==> src/rtl/sseg_driver.sv <==
// Time-multiplexed driver for an 8-digit active-low seven-segment display.
// Shows a captured 32-bit value as hex nibbles or as double-dabble decimal.
module sseg_driver #(
    parameter int unsigned REFRESH_DIV = 4
) (
    input  logic        clk,
    input  logic        rst_n,
    input  logic [31:0] value,
    input  logic        dec,
    input  logic        load,
    output logic        busy,
    output logic [6:0]  segments,
    output logic [7:0]  anodes
);

    localparam int unsigned CW = (REFRESH_DIV > 1) ? $clog2(REFRESH_DIV) : 1;

    typedef enum logic {IDLE, CONV} state_t;

    state_t        state;
    logic [CW-1:0] ref_cnt;
    logic [2:0]    idx;
    logic [3:0]    disp [8];
    logic [31:0]   bin;
    logic [31:0]   bcd;
    logic [4:0]    step;
    logic [31:0]   bcd_adj;
    logic [31:0]   bcd_next;

    function automatic logic [6:0] enc(input logic [3:0] d);
        logic [6:0] s;
        case (d)
            4'h0: s = 7'b0000001;
            4'h1: s = 7'b1001111;
            4'h2: s = 7'b0010010;
            4'h3: s = 7'b0000110;
            4'h4: s = 7'b1001100;
            4'h5: s = 7'b0100100;
            4'h6: s = 7'b0100000;
            4'h7: s = 7'b0001111;
            4'h8: s = 7'b0000000;
            4'h9: s = 7'b0000100;
            4'hA: s = 7'b0001000;
            4'hB: s = 7'b1100000;
            4'hC: s = 7'b0110001;
            4'hD: s = 7'b1000010;
            4'hE: s = 7'b0110000;
            4'hF: s = 7'b0111000;
        endcase
        return s;
    endfunction

    // Add-3 on every BCD digit >= 5, then shift; carry out of digit 7 is dropped.
    always_comb begin
        bcd_adj = bcd;
        for (int unsigned i = 0; i < 8; i++) begin
            if (bcd[4*i +: 4] >= 4'd5)
                bcd_adj[4*i +: 4] = bcd[4*i +: 4] + 4'd3;
        end
        bcd_next = {bcd_adj[30:0], bin[31]};
    end

    always_ff @(posedge clk) begin
        if (!rst_n) begin
            state    <= IDLE;
            busy     <= 1'b0;
            ref_cnt  <= '0;
            idx      <= '0;
            bin      <= '0;
            bcd      <= '0;
            step     <= '0;
            segments <= '1;
            anodes   <= '1;
            for (int unsigned i = 0; i < 8; i++)
                disp[i] <= '0;
        end else begin
            if (ref_cnt == CW'(REFRESH_DIV - 1)) begin
                ref_cnt <= '0;
                idx     <= idx + 3'd1;
            end else begin
                ref_cnt <= ref_cnt + 1'b1;
            end

            anodes   <= ~(8'b1 << idx);
            segments <= enc(disp[idx]);

            case (state)
                IDLE: begin
                    if (load) begin
                        if (dec) begin
                            bin   <= value;
                            bcd   <= '0;
                            step  <= '0;
                            busy  <= 1'b1;
                            state <= CONV;
                        end else begin
                            for (int unsigned i = 0; i < 8; i++)
                                disp[i] <= value[4*i +: 4];
                        end
                    end
                end
                CONV: begin
                    bcd  <= bcd_next;
                    bin  <= {bin[30:0], 1'b0};
                    step <= step + 5'd1;
                    if (step == 5'd31) begin
                        for (int unsigned i = 0; i < 8; i++)
                            disp[i] <= bcd_next[4*i +: 4];
                        busy  <= 1'b0;
                        state <= IDLE;
                    end
                end
                default: state <= IDLE;
            endcase
        end
    end

endmodule

==> config.mk <==
export PLATFORM = ihp-sg13g2
export DESIGN_NAME = sseg_driver
export DESIGN_NICKNAME = d
export VERILOG_FILES = /design/src/rtl/sseg_driver.sv
export SDC_FILE = /design/constraint.sdc
export NUM_CORES = 1
export LEC_CHECK = 0
export BUFFER_PORTS_ARGS = -buffer_cell sg13g2_buf_2
export CAP_MARGIN = 20
export CORE_MARGIN = 25
export CORE_UTILIZATION = 35
export DETAILED_ROUTE_END_ITERATION = 10
export PLACE_DENSITY_LB_ADDON = 0.15
export SLEW_MARGIN = 20
export SYNTH_ARGS = -nofsm -noshare
export SYNTH_HDL_FRONTEND = slang
export SYNTH_SLANG_ARGS = --single-unit
==> constraint.sdc <==
create_clock -name clk -period 1.72 [get_ports clk]
set_input_delay 0.086 -clock clk [delete_from_list [all_inputs] [get_ports clk]]
set_output_delay 0.086 -clock clk [all_outputs]
set_load 0.02 [all_outputs]
* Word-level counts from Yosys, hierarchy flattened
Memories as Yosys holds them, arrays and structs flattened. A register that Yosys moved wholly into a read port is not among the register bits.
Cells that the tools add are included.
Widths: inputs -> output; s select.
** Word-level totals
- Bits in registers :: 84
- Bits in writable memories :: 32
- Bits in read-only memories :: 112
- Input bits :: 36
- Memories kept :: 2
** Cells by class
- $add $sub $neg :: 11
- Magnitude comparators :: 8
- Equal/unequal tests :: 5
- Shifts and indexed selects :: 1
- Multiplexer cells :: 53
- Bitwise operators :: 19
- Reductions and logical operators :: 4
** Memories
- (name not given) :: words 16, width 7, read ports 1, clocked after Yosys merged registers in 1, write ports 0, line 32 : case (d)
- disp :: words 8, width 4, read ports 1, clocked after Yosys merged registers in 1, write ports 8, line 23 : logic [3:0] disp [8];
** Operators with widths (number)
- $mux 32 :: 4
- $pmux 32 s2 :: 2
- $mux 4 :: 23
- $ge 4x3->1 const B :: 8
- $add 4x2->4 const B :: 7
- $mux 1 :: 16
- $or 1x1->1 :: 16
- $mux 5 :: 2
- $pmux 5 s2 :: 1
- $mux 3 :: 3
- $not 8->8 :: 1
- $shl 1x3->8 const A :: 1
- $add 5x1->5 const B :: 1
- $eq 5x5->1 const B :: 1
- $ne 2x2->1 const B :: 2
- $pmux 1 s2 :: 2
- $add 3x1->3 const B :: 1
- $add 3x2->3 const B :: 1
- $reduce_and 3->1 :: 1
- $add 2x1->2 const B :: 1
- $eq 2x2->1 const B :: 1
- $ne 2x1->1 const B :: 1
- $not 1->1 :: 2
- $reduce_and 2->1 :: 1
- other kinds (2) :: 2

* Depth between registers and ports, before layout
Gate-level depths: netlist of the first run.
- Word-level depth :: 7
- Mapped depth :: 8
- Depth with buffers taken out :: 5

* Worst setup path after synthesis of the first run
No wires, ideal clock.
- Path type :: register -> register
- From :: register state
- To :: memory disp[1][0]
- Setup time :: 0.126 ns
- Data arrival time :: 0.971 ns
- Data required time :: 1.594 ns
- Setup slack :: 0.623 ns
- Cell stages (with the launch flop) :: 9
- Period minus slack after synthesis :: 1.097 ns
- Path through :: dfrbpq_1 buf_8 and4_1 and3_2 buf_8 nor2_2 buf_8 a22oi_1 o21ai_1
** RTL lines
- from (decl) :: line 20 : state_t state;
- from (signal assigned) :: line 65 : state <= IDLE;
- from (signal assigned) :: line 95 : state <= CONV;
- from (signal assigned) :: line 110 : state <= IDLE;
- to (decl) :: line 23

==> summary.txt, run 1 <==
Worst setup path
  – Slowest CP cell: dfrbpq_1
  – Cell family with most CP delay: multiplexers
  – CP Capture Type: flop
  – Slowest cell delay on critical path: 0.40 ns
  – CP Cell Sequence: mux4_1 -> mux2_1 -> buf_1 -> nor2_1 -> a21oi_1 -> o21ai_1
  – Crit-path max FO: 8
  – Worst EP arrival: 1.69 ns
  – Worst R2R End: segments[3]
  – Stages on worst setup path: 6
  – Critical path start-end classification: flop to flop
  – Startpoint types: flop
  – Flop2flop setup slack: 0.26 ns
  – Crit path required time: 1.96 ns
  – Buf+Inv Stages, Crit Path: 1
  – Worst R2R Path Depth: 6

Clocking
  – Clock latency on the worst-skew pair: 0.36 ns
  – Clock-pin slew on the worst setup and hold paths: 0.02 ns
  – Setup bufs post-CTS: 0
  – H-tree Lvls: 5
  – Num CTS Buffers: 49
  – Root Buffer: buf_8
  – CTS sink cnt: 126
  – CTS Buffer Depth: 3
  – CTS tree: built

GRT
  – GRT Metal4 Usage: 0%
  – Initial antenna violation count: 0
  – First-pass GRT wire length: 39.9 mm
  – Grt Metal2 use: 14.3%
  – Global Route Usage Sum: 6.12%
  – Largest net degree at the start of global routing: 17
  – Grt Metal3 use: 10.5%
  – Vias in the first global route: 5773
  – Congestion Overflow GR: 0
  – Grt peak-use layer: Metal2

Outcome
  – Status: finished, violations left
  – Failing checks: max-fanout violations

Route
  – Drt drc: 0
  – Vias: 5524
  – Routed Antenna Nets: 0
  – WL/cell: 26.1 um
  – Via density: 5.52
  – Total Wirelength: 26.1 mm
  – DRT iter0 DRCs: 231
  – DRT Pass-1 Iters: 4

Logic synthesis
  – Top FF cell, synth: dfrbpq_1
  – Avg Synthesized Cell Area: 16.4 um^2
  – Seq cells post-synth: 126
  – Synthesized area: 0.0123 mm^2
  – Syn. warnings: 1
  – Sequential fraction of the synthesis area: 50.1%
  – Synth Instances: 750
  – Synth cell types: 31

STA
  – Unrepaired setup endpoints after global routing: no
  – # setup viols final: 0
  – Minimum clock period: 1.46 ns
  – Final hold vios: 0
  – Final Max Tran Viols: 0
  – Final worst path period share: 84.8%
  – Max-fanout violation count: 1
  – Relative slew margins: 85.6%
  – Fmax: 686 MHz
  – Tightest Pin Transition: 0.361 ns
  – TNS Setup: 0 ns
  – WHS: 0.0404 ns
  – Skew final: 0.00662 ns

Floorplan
  – Initial Utilization: 35.6%
  – Tapcells: 0
  – Core Area: 0.0346 mm^2
  – Die X: 238 um
  – Die area: 0.0565 mm^2
  – Core Rows: 49
  – Die H: 238 um
  – IO Count: 52

Power and ir drop
  – Cell area power density: 543 mW/mm^2
  – Leak: 1.27 uW
  – Power, Total: 8410 uW
  – VDD IR max: 21800 uV

Place
  – GP Congestion: 0.492
  – Placed cell count: 923
  – DP HPWL: 20.1 mm
  – Port bufs: 51

Layout
  – Share of cells above drive strength 1: 11.1%
  – FILL cells: 2118
  – Final core occ: 44.8%
  – Cell Count, Final, Fillers Out: 1000
  – Commonest non-fill, non-tap cells in the layout: dfrbpq_1 (126), tiehi (126), nand2_1 (120)
  – Area growth from synthesis to layout: 25.7%
  – Ant diodes: 0
  – Net count, final: 1036

Hold path
  – WHS Endpoint: bin[28]
  – Hold_sp: value[28]
  – Hold Crit Class: input port to flop
  – Min-Delay Path Depth: 4

Run
  – Max Cap Violations: 0
[synthesized netlist by cell type, types with 10 or more instances]
cell type / number / area [um^2]
dfrbpq_1: 126 / 6170
nand2_1: 120 / 871
nor2_1: 77 / 559
o21ai_1: 74 / 671
a21oi_1: 64 / 581
buf_1: 55 / 399
a22oi_1: 49 / 532
mux2_1: 45 / 816
nor2b_1: 29 / 263
nand3_1: 19 / 172
buf_2: 13 / 118
nor3_1: 10 / 90.7
[through the flow]
| step | instance area [um^2] | setup slack [ns] |
|---|---|---|
| after global placement | 13500 | 0.264 |
| after global routing | 15500 | 0.186 |
| after floorplan | 13200 | 0.623 |
| after CTS | 15500 | 0.278 |
| after detailed placement | 13500 | 0.257 |
| final | 15500 | 0.262 |
[flip-flops by register name, indices dropped and copies added, names as in the netlist, 2 cells and up, named ones only]
register  count
disp         32
bin          32
bcd          32
ref_cnt       2
segments      7
idx           3
anodes        8
step          5
[logic make-up (layout without fill, tap and decap cells)]
family	Yosys count	in the layout	share of synthesized area (%)
buf+inv	84	209	6.01
simple gates	279	279	18.0
mux	53	53	9.10
xor+xnor	12	12	1.41
other cells	1	126	0.0589
flops	126	126	50.1
compound gates	195	195	15.3
[worst reg2reg max path: cells and delay by family (launching register included)]
family                 cells  stage delay [ns]
multiplexers               2             0.55
flip-flops                 1             0.40
AO/OA/AOI/OAI              2             0.18
buffers and inverters      1             0.12
AND/OR/NAND/NOR            1             0.09
[routing by layer]
layer | wire [um] | share of wire (%)
Metal4 | 624 | 2.4
Metal2 | 13200 | 51
Metal3 | 12300 | 47
Metal5 | 0 | 0
[cell type report]
cell class | count | area (um^2) | share of cell area (%)
Clock buffer | 49 | 1500 | 9.71
Clock inverter | 2 | 10.9 | 0.0703
Tie cell | 126 | 914 | 5.90
Inverter | 7 | 38.1 | 0.246
Timing Repair Buffer | 151 | 1450 | 9.36
Multi-Input combinational cell | 539 | 5400 | 34.9
Sequential cell | 126 | 6170 | 39.9
[where the power goes]
group / switching (uW) / internal (uW) / total, uW
sequential: 44.3 / 4070 / 4110
combinational: 255 / 187 / 442
clock: 1100 / 2750 / 3860
total: 1400 / 7010 / 8410
[what timing repair did]
item                                   in CTS  in global routing
hold buffers                               26                  0
resized for setup                           0                  0
endpoints found under the hold margin      31                  0
[worst max path at each step]
stage | to | slack, ns | start
2_1_floorplan | disp[1][0] | 0.62 | state
6_report | segments[3] | 0.26 | flop
4_1_cts | segments[6] | 0.28 | flop
3_5_place_dp | segments[6] | 0.26 | flop
5_1_grt | segments[6] | 0.19 | flop
3_3_place_gp | segments[3] | 0.26 | flop
Note: power is estimated with default switching activity, not from simulation.
==> run 2: changes to the inputs <==
ABC_AREA = 1   (was unset)
clock period = 1.4 ns   (was 1.72 ns; I/O delays follow)
==> run 2 against run 1 <==
The run still ends with max-fanout violations unresolved. Sequential share of layout area is 0.44 points higher. Die area is 3.7% lower. Worst hold slack better by 0.010 ns. Utilization grew 1.5 points. Highest routed layer is now Metal5. Largest power group unchanged. Synthesized cell count is 4.7% higher. Power grew 23%.
==> summary.txt, run 2 <==
Outcome
  – Status: finished, violations left
  – Failing checks: max-fanout violations

Logic synthesis
  – Synth cell types: 24
  – Seq cells post-synth: 126
  – Synth cell count leaders: nand2_1 (203), dfrbpq_1 (126), a21oi_1 (100)
  – Sequential fraction of the synthesis area: 52.6%
  – Avg Synthesized Cell Area: 15.0 um^2
  – Synth Instances: 785
  – Synthesized area: 0.0117 mm^2
  – Share of the synthesized area in the top cell type: 52.6%
  – Most common cell in the netlist: nand2_1
  – Syn. warnings: 1
  – Cell taking the most area after synthesis: dfrbpq_1
  – Top FF cell, synth: dfrbpq_1
  – Top cells by area, synth: dfrbpq_1 (53%), nand2_1 (13%), a21oi_1 (7.7%)

Layout
  – Area growth from synthesis to layout: 30.4%
  – Ant diodes: 0
  – Net count, final: 1109
  – Most common cell after layout, fill and taps aside: nand2_1
  – Share of cells above drive strength 1: 13.0%
  – Top flop regs: bcd: 32 flops, bin: 32 flops, disp: 32 flops
  – Commonest non-fill, non-tap cells in the layout: nand2_1 (203), tiehi (126), dfrbpq_1 (125)
  – FILL cells: 2004

Power and ir drop
  – Leak: 1.20 uW
  – Cell area power density: 675 mW/mm^2
  – VDD IR max: 15700 uV

Hold path
  – Min-Delay Path Depth: 3
  – Hold Crit Class: input port to flop

Floorplan
  – Core Area: 0.0331 mm^2
  – Die area: 0.0544 mm^2
  – Die H: 233 um
  – Initial Utilization: 35.5%
  – Die X: 233 um
  – Tapcells: 0
  – IO Count: 52
  – Core Rows: 48

STA
  – TNS Setup: 0 ns
  – Skew final: 0.00420 ns
  – Final Max Tran Viols: 0
  – Final worst path period share: 92.3%
  – Post-route setup slack: 0.108 ns
  – Fmax: 774 MHz
  – Max-fanout violation count: 1
  – # setup viols final: 0
  – Final hold vios: 0
  – Minimum clock period: 1.29 ns
  – Relative slew margins: 89.2%
  – Tightest Pin Transition: 0.270 ns
  – Unrepaired setup endpoints after global routing: no
  – WHS: 0.0509 ns

Worst setup path
  – CP Capture Type: flop
  – Critical path start-end classification: flop to flop
  – Worst EP arrival: 1.54 ns
  – Crit-path max FO: 8
  – Worst R2R Path Depth: 11
  – Slowest cell delay on critical path: 0.21 ns
  – Slowest CP cell: dfrbpq_1
  – Stages on worst setup path: 11
  – CP Cell Sequence: nand2_2 -> inv_2 -> nand2_2 -> nor2_2 -> nand3_1 -> buf_1 -> nand2_2 -> nor2_2 -> buf_2 -> a22oi_1 -> o21ai_1
  – Crit path required time: 1.65 ns
  – Most frequent CP cell: nand2_2
  – Startpoint types: flop
  – Cell family with most CP delay: simple AND/OR/NAND/NOR gates
  – Buf+Inv Stages, Crit Path: 3

Clocking
  – Num CTS Buffers: 49
  – Clock-pin slew on the worst setup and hold paths: 0.03 ns
  – Clock latency on the worst-skew pair: 0.37 ns
  – CTS Buffer Depth: 3
  – CTS tree: built
  – Root Buffer: buf_8
  – H-tree Lvls: 5
  – CTS sink cnt: 126

GRT
  – Largest net degree at the start of global routing: 17
  – Initial antenna violation count: 0
  – Global Route Usage Sum: 6.04%
  – First-pass GRT wire length: 38.0 mm
  – Congestion Overflow GR: 0
  – Vias in the first global route: 5939

Route
  – Total Wirelength: 24.2 mm
  – Via density: 5.30
  – WL Metal3: 10.8 mm
  – Routed length on Metal2: 13.1 mm
  – DRT iter0 DRCs: 209
  – Vias: 5682
  – Routed Antenna Nets: 0
  – WL/cell: 22.6 um
  – Drt drc: 0
  – DRT Pass-1 Iters: 4
  – Metal4 wire length: 337 um
  – Top sig layer: Metal5

Place
  – GP Congestion: 0.493
  – Port bufs: 51
  – DP HPWL: 18.6 mm
  – Dpl ws: 0.0847 ns

Run
  – Max Cap Violations: 0
==> run 2: cell count changes after synthesis, sizes merged, moves of 5 or more <==
cell   previous run  this run
a21o              8         0
a21oi            64       100
and2              5         0
buf              77        42
inv               7        88
mux2             45         0
mux4              8         0
nand2           120       214
nand3            19        39
nor2             78        48
nor2b            30         5
o21ai            74        40
==> run 2: routing by layer <==
layer	vias up	GRT usage, %
Metal3	52	9.86
Metal1	3128	-
Metal4	8	0
Metal5	-	0
Metal2	2494	14.8
==> run 2: metrics by stage <==
stage / util, % / instance area [um^2] / instances / power, uW
after global routing: 46.3 / 15300 / 1073 / 10700
final: 46.3 / 15300 / 1073 / 10300
after floorplan: - / 12700 / 910 / 5370
after CTS: 46.2 / 15300 / 1072 / 10400
after global placement: 40.0 / 13200 / 987 / 5580
after detailed placement: 40.0 / 13200 / 987 / 5580
==> run 2: path summary, 6_finish.rpt <==
path,end,slack (ns),startpoint
max,disp[0][3],0.11,step[0]
max reg2reg,disp[0][3],0.11,step[0]
min reg2reg,ref_cnt[0],0.28,ref_cnt[0]
min,bcd[29],0.05,rst_n
==> run 2: report_power, final <==
group	switching (uW)	internal [uW]	total, uW
combinational	333	224	557
clock	1360	3380	4740
sequential	42.4	5010	5050
total	1730	8610	10300
==> run 2: cell type report <==
| cell class | count | area (um^2) | share of cell area [%] |
|---|---|---|---|
| Multi-Input combinational cell | 528 | 4550 | 29.7 |
| Tie cell | 126 | 914 | 5.97 |
| Timing Repair Buffer | 154 | 1670 | 10.9 |
| Inverter | 88 | 503 | 3.28 |
| Clock buffer | 49 | 1500 | 9.82 |
| Sequential cell | 126 | 6170 | 40.3 |
| Clock inverter | 2 | 10.9 | 0.0710 |
==> run 2: timing repair <==
action	4_1_cts	5_1_grt
setup endpoints to repair	0	20
setup buffers	0	1
hold buffers	34	0
endpoints found under the hold margin	65	0
resized for setup	0	3
==> run 2: logic make-up (layout without fill, tap and decap cells) <==
logic type,Yosys count,after routing,synth area share [%]
buffers and inverters,130,293,8.73
other,1,126,0.0618
AOI/OAI and AO/OA,192,192,15.6
and+or+nand+nor,321,321,21.2
xor gates and xnor gates,15,15,1.85
DFF,126,126,52.6
==> run 2: worst min-delay path: stages <==
cell     delay [ns]
buf_2          0.09
inv_1          0.15
a21oi_1        0.06
==> run 3: changes to the inputs <==
REMOVE_ABC_BUFFERS = 1   (was unset)
==> run 3 against run 2 <==
The run still ends with max-fanout violations unresolved. Maximum frequency grew 4.7%. Combinational power shrank 6.3%. Cell area shrank 0.50%. Sequential power is essentially flat. Largest cell class unchanged. Critical path depth shrank 1. Register-to-register slack gained 0.06 ns. Utilization shrank 0.23 points. Clock skew grew 0.0028 ns. Die area is the same. First-iteration DRC count shrank 21%.
==> summary.txt, run 3 (same netlist as run 2, synthesis figures left out) <==
Outcome
  – Status: finished, violations left
  – Failing checks: max-fanout violations

Hold path
  – Hold Crit Class: input port to flop

Layout
  – Top flop regs: bcd: 32 flops, bin: 32 flops, disp: 32 flops
  – Net count, final: 1109
  – Commonest non-fill, non-tap cells in the layout: nand2_1 (202), tiehi (126), dfrbpq_1 (125)
  – Share of cells above drive strength 1: 12.7%
  – Area growth from synthesis to layout: 29.8%
  – Ant diodes: 0
  – Most common cell after layout, fill and taps aside: nand2_1

Route
  – DRT Pass-1 Iters: 4
  – Via density: 5.19
  – Drt drc: 0
  – Routed Antenna Nets: 0
  – DRT iter0 DRCs: 165
  – Vias: 5568
  – WL/cell: 21.6 um
  – Total Wirelength: 23.2 mm

Floorplan
  – Die area: 0.0544 mm^2
  – Initial Utilization: 35.5%
  – Tapcells: 0
  – IO Count: 52
  – Core Area: 0.0331 mm^2
  – Die H: 233 um
  – Core Rows: 48
  – Die X: 233 um

STA
  – TNS Setup: 0 ns
  – Final Max Tran Viols: 0
  – WHS: 0.0435 ns
  – # setup viols final: 0
  – Max-fanout violation count: 1
  – Unrepaired setup endpoints after global routing: no
  – Skew final: 0.00701 ns
  – Final hold vios: 0
  – Fmax: 810 MHz
  – Tightest Pin Transition: 0.283 ns
  – Relative slew margins: 88.7%
  – Final worst path period share: 88.1%
  – Minimum clock period: 1.23 ns

Clocking
  – Num CTS Buffers: 49
  – CTS Buffer Depth: 3
  – Root Buffer: buf_8
  – Clock latency on the worst-skew pair: 0.37 ns
  – CTS tree: built
  – H-tree Lvls: 5
  – Clock-pin slew on the worst setup and hold paths: 0.02 ns
  – Setup bufs post-CTS: 0
  – CTS sink cnt: 126

GRT
  – Congestion Overflow GR: 0
  – Global Route Usage Sum: 5.82%
  – First-pass GRT wire length: 36.8 mm
  – Largest net degree at the start of global routing: 17
  – Initial antenna violation count: 0
  – Vias in the first global route: 5927

Run
  – Max Cap Violations: 0

Place
  – Port bufs: 51
  – GP Congestion: 0.488
  – DP HPWL: 18.0 mm

Power and ir drop
  – Leak: 1.19 uW
  – VDD IR max: 10300 uV
  – Cell area power density: 676 mW/mm^2
  – Power, Total: 10300 uW

Worst setup path
  – Critical path start-end classification: flop to flop
  – Startpoint types: flop
  – CP Capture Type: flop
  – Buf+Inv Stages, Crit Path: 4
  – CP Cell Sequence: nand2_2 -> inv_2 -> nand2_2 -> nor2_2 -> nand3_1 -> nor2_1 -> buf_8 -> buf_2 -> inv_2 -> o21ai_1
  – Crit path required time: 1.64 ns
  – Slowest cell delay on critical path: 0.21 ns
  – Cell family with most CP delay: simple AND/OR/NAND/NOR gates
  – Worst EP arrival: 1.47 ns
  – Slowest CP cell: dfrbpq_1
  – Crit-path max FO: 7
[run 3: changes by cell type in the layout (fill, tap and decap cells not counted)]
cell | before | now
buf_1 | 50 | 54
buf_2 | 60 | 62
buf_4 | 3 | 1
buf_8 | 40 | 36
nand2_1 | 203 | 202
nand2_2 | 11 | 12
nor2_1 | 44 | 45
nor2_2 | 4 | 3
[run 3: timing repair]
| action | 4_1_cts | 5_1_grt |
|---|---|---|
| endpoints found under the hold margin | 64 | 0 |
| resized for setup | 0 | 3 |
| endpoints found under the setup margin | 0 | 7 |
| hold buffers | 34 | 0 |
[run 3: final cells by class]
type                       count  area (um^2)
clock buffer                  49         1500
clock inverter                 2         10.9
fill                        2033        17800
inverter                      88          503
multi-input combinational    528         4550
sequential                   126         6170
tie                          126          914
timing repair buffer         154         1590
[run 3: worst paths after layout]
| check | depth (start not counted) | end | slack, ns | from |
|---|---|---|---|---|
| worst max-delay path | 10 | disp[0][3] | 0.17 | step[0] |
| worst min-delay path | 4 | step[0] | 0.04 | rst_n |
| worst max register to register | 10 | disp[0][3] | 0.17 | step[0] |
| worst min register to register | 1 | ref_cnt[0] | 0.29 | ref_cnt[0] |
[run 3: tightest hold or removal path: cells and delay by family]
family,cells,cell delay (ns)
buffers and inverters,2,0.21
AOI/OAI and AO/OA,2,0.10
[run 3: routing by layer]
| metal | routed length (um) | track usage (%) | vias to the layer above | part of all wire (%) |
|---|---|---|---|---|
| Metal1 | - | - | 3115 | - |
| Metal4 | 294 | 0 | 0 | 1.3 |
| Metal3 | 10700 | 9.83 | 41 | 46 |
| Metal5 | 0 | 0 | - | 0 |
| Metal2 | 12100 | 13.8 | 2412 | 52 |
[run 3: metrics by stage]
| step | worst slack, ns | instance area (um^2) | instances | util (%) |
|---|---|---|---|---|
| 6_report | 0.166 | 15200 | 1073 | 46.1 |
| 5_1_grt | 0.00805 | 15200 | 1073 | 46.1 |
| 4_1_cts | 0.0967 | 15200 | 1073 | 46.0 |
| 3_5_place_dp | 0.123 | 13200 | 988 | 39.8 |
| 3_3_place_gp | 0.137 | 13200 | 988 | 39.8 |
| 2_1_floorplan | -1.11 | 12100 | 868 | - |
[run 3: power breakdown]
| part | internal [uW] | switching [uW] |
|---|---|---|
| Combinational | 204 | 318 |
| Sequential | 5010 | 42.6 |
| Clock | 3380 | 1360 |
| Total | 8600 | 1720 |
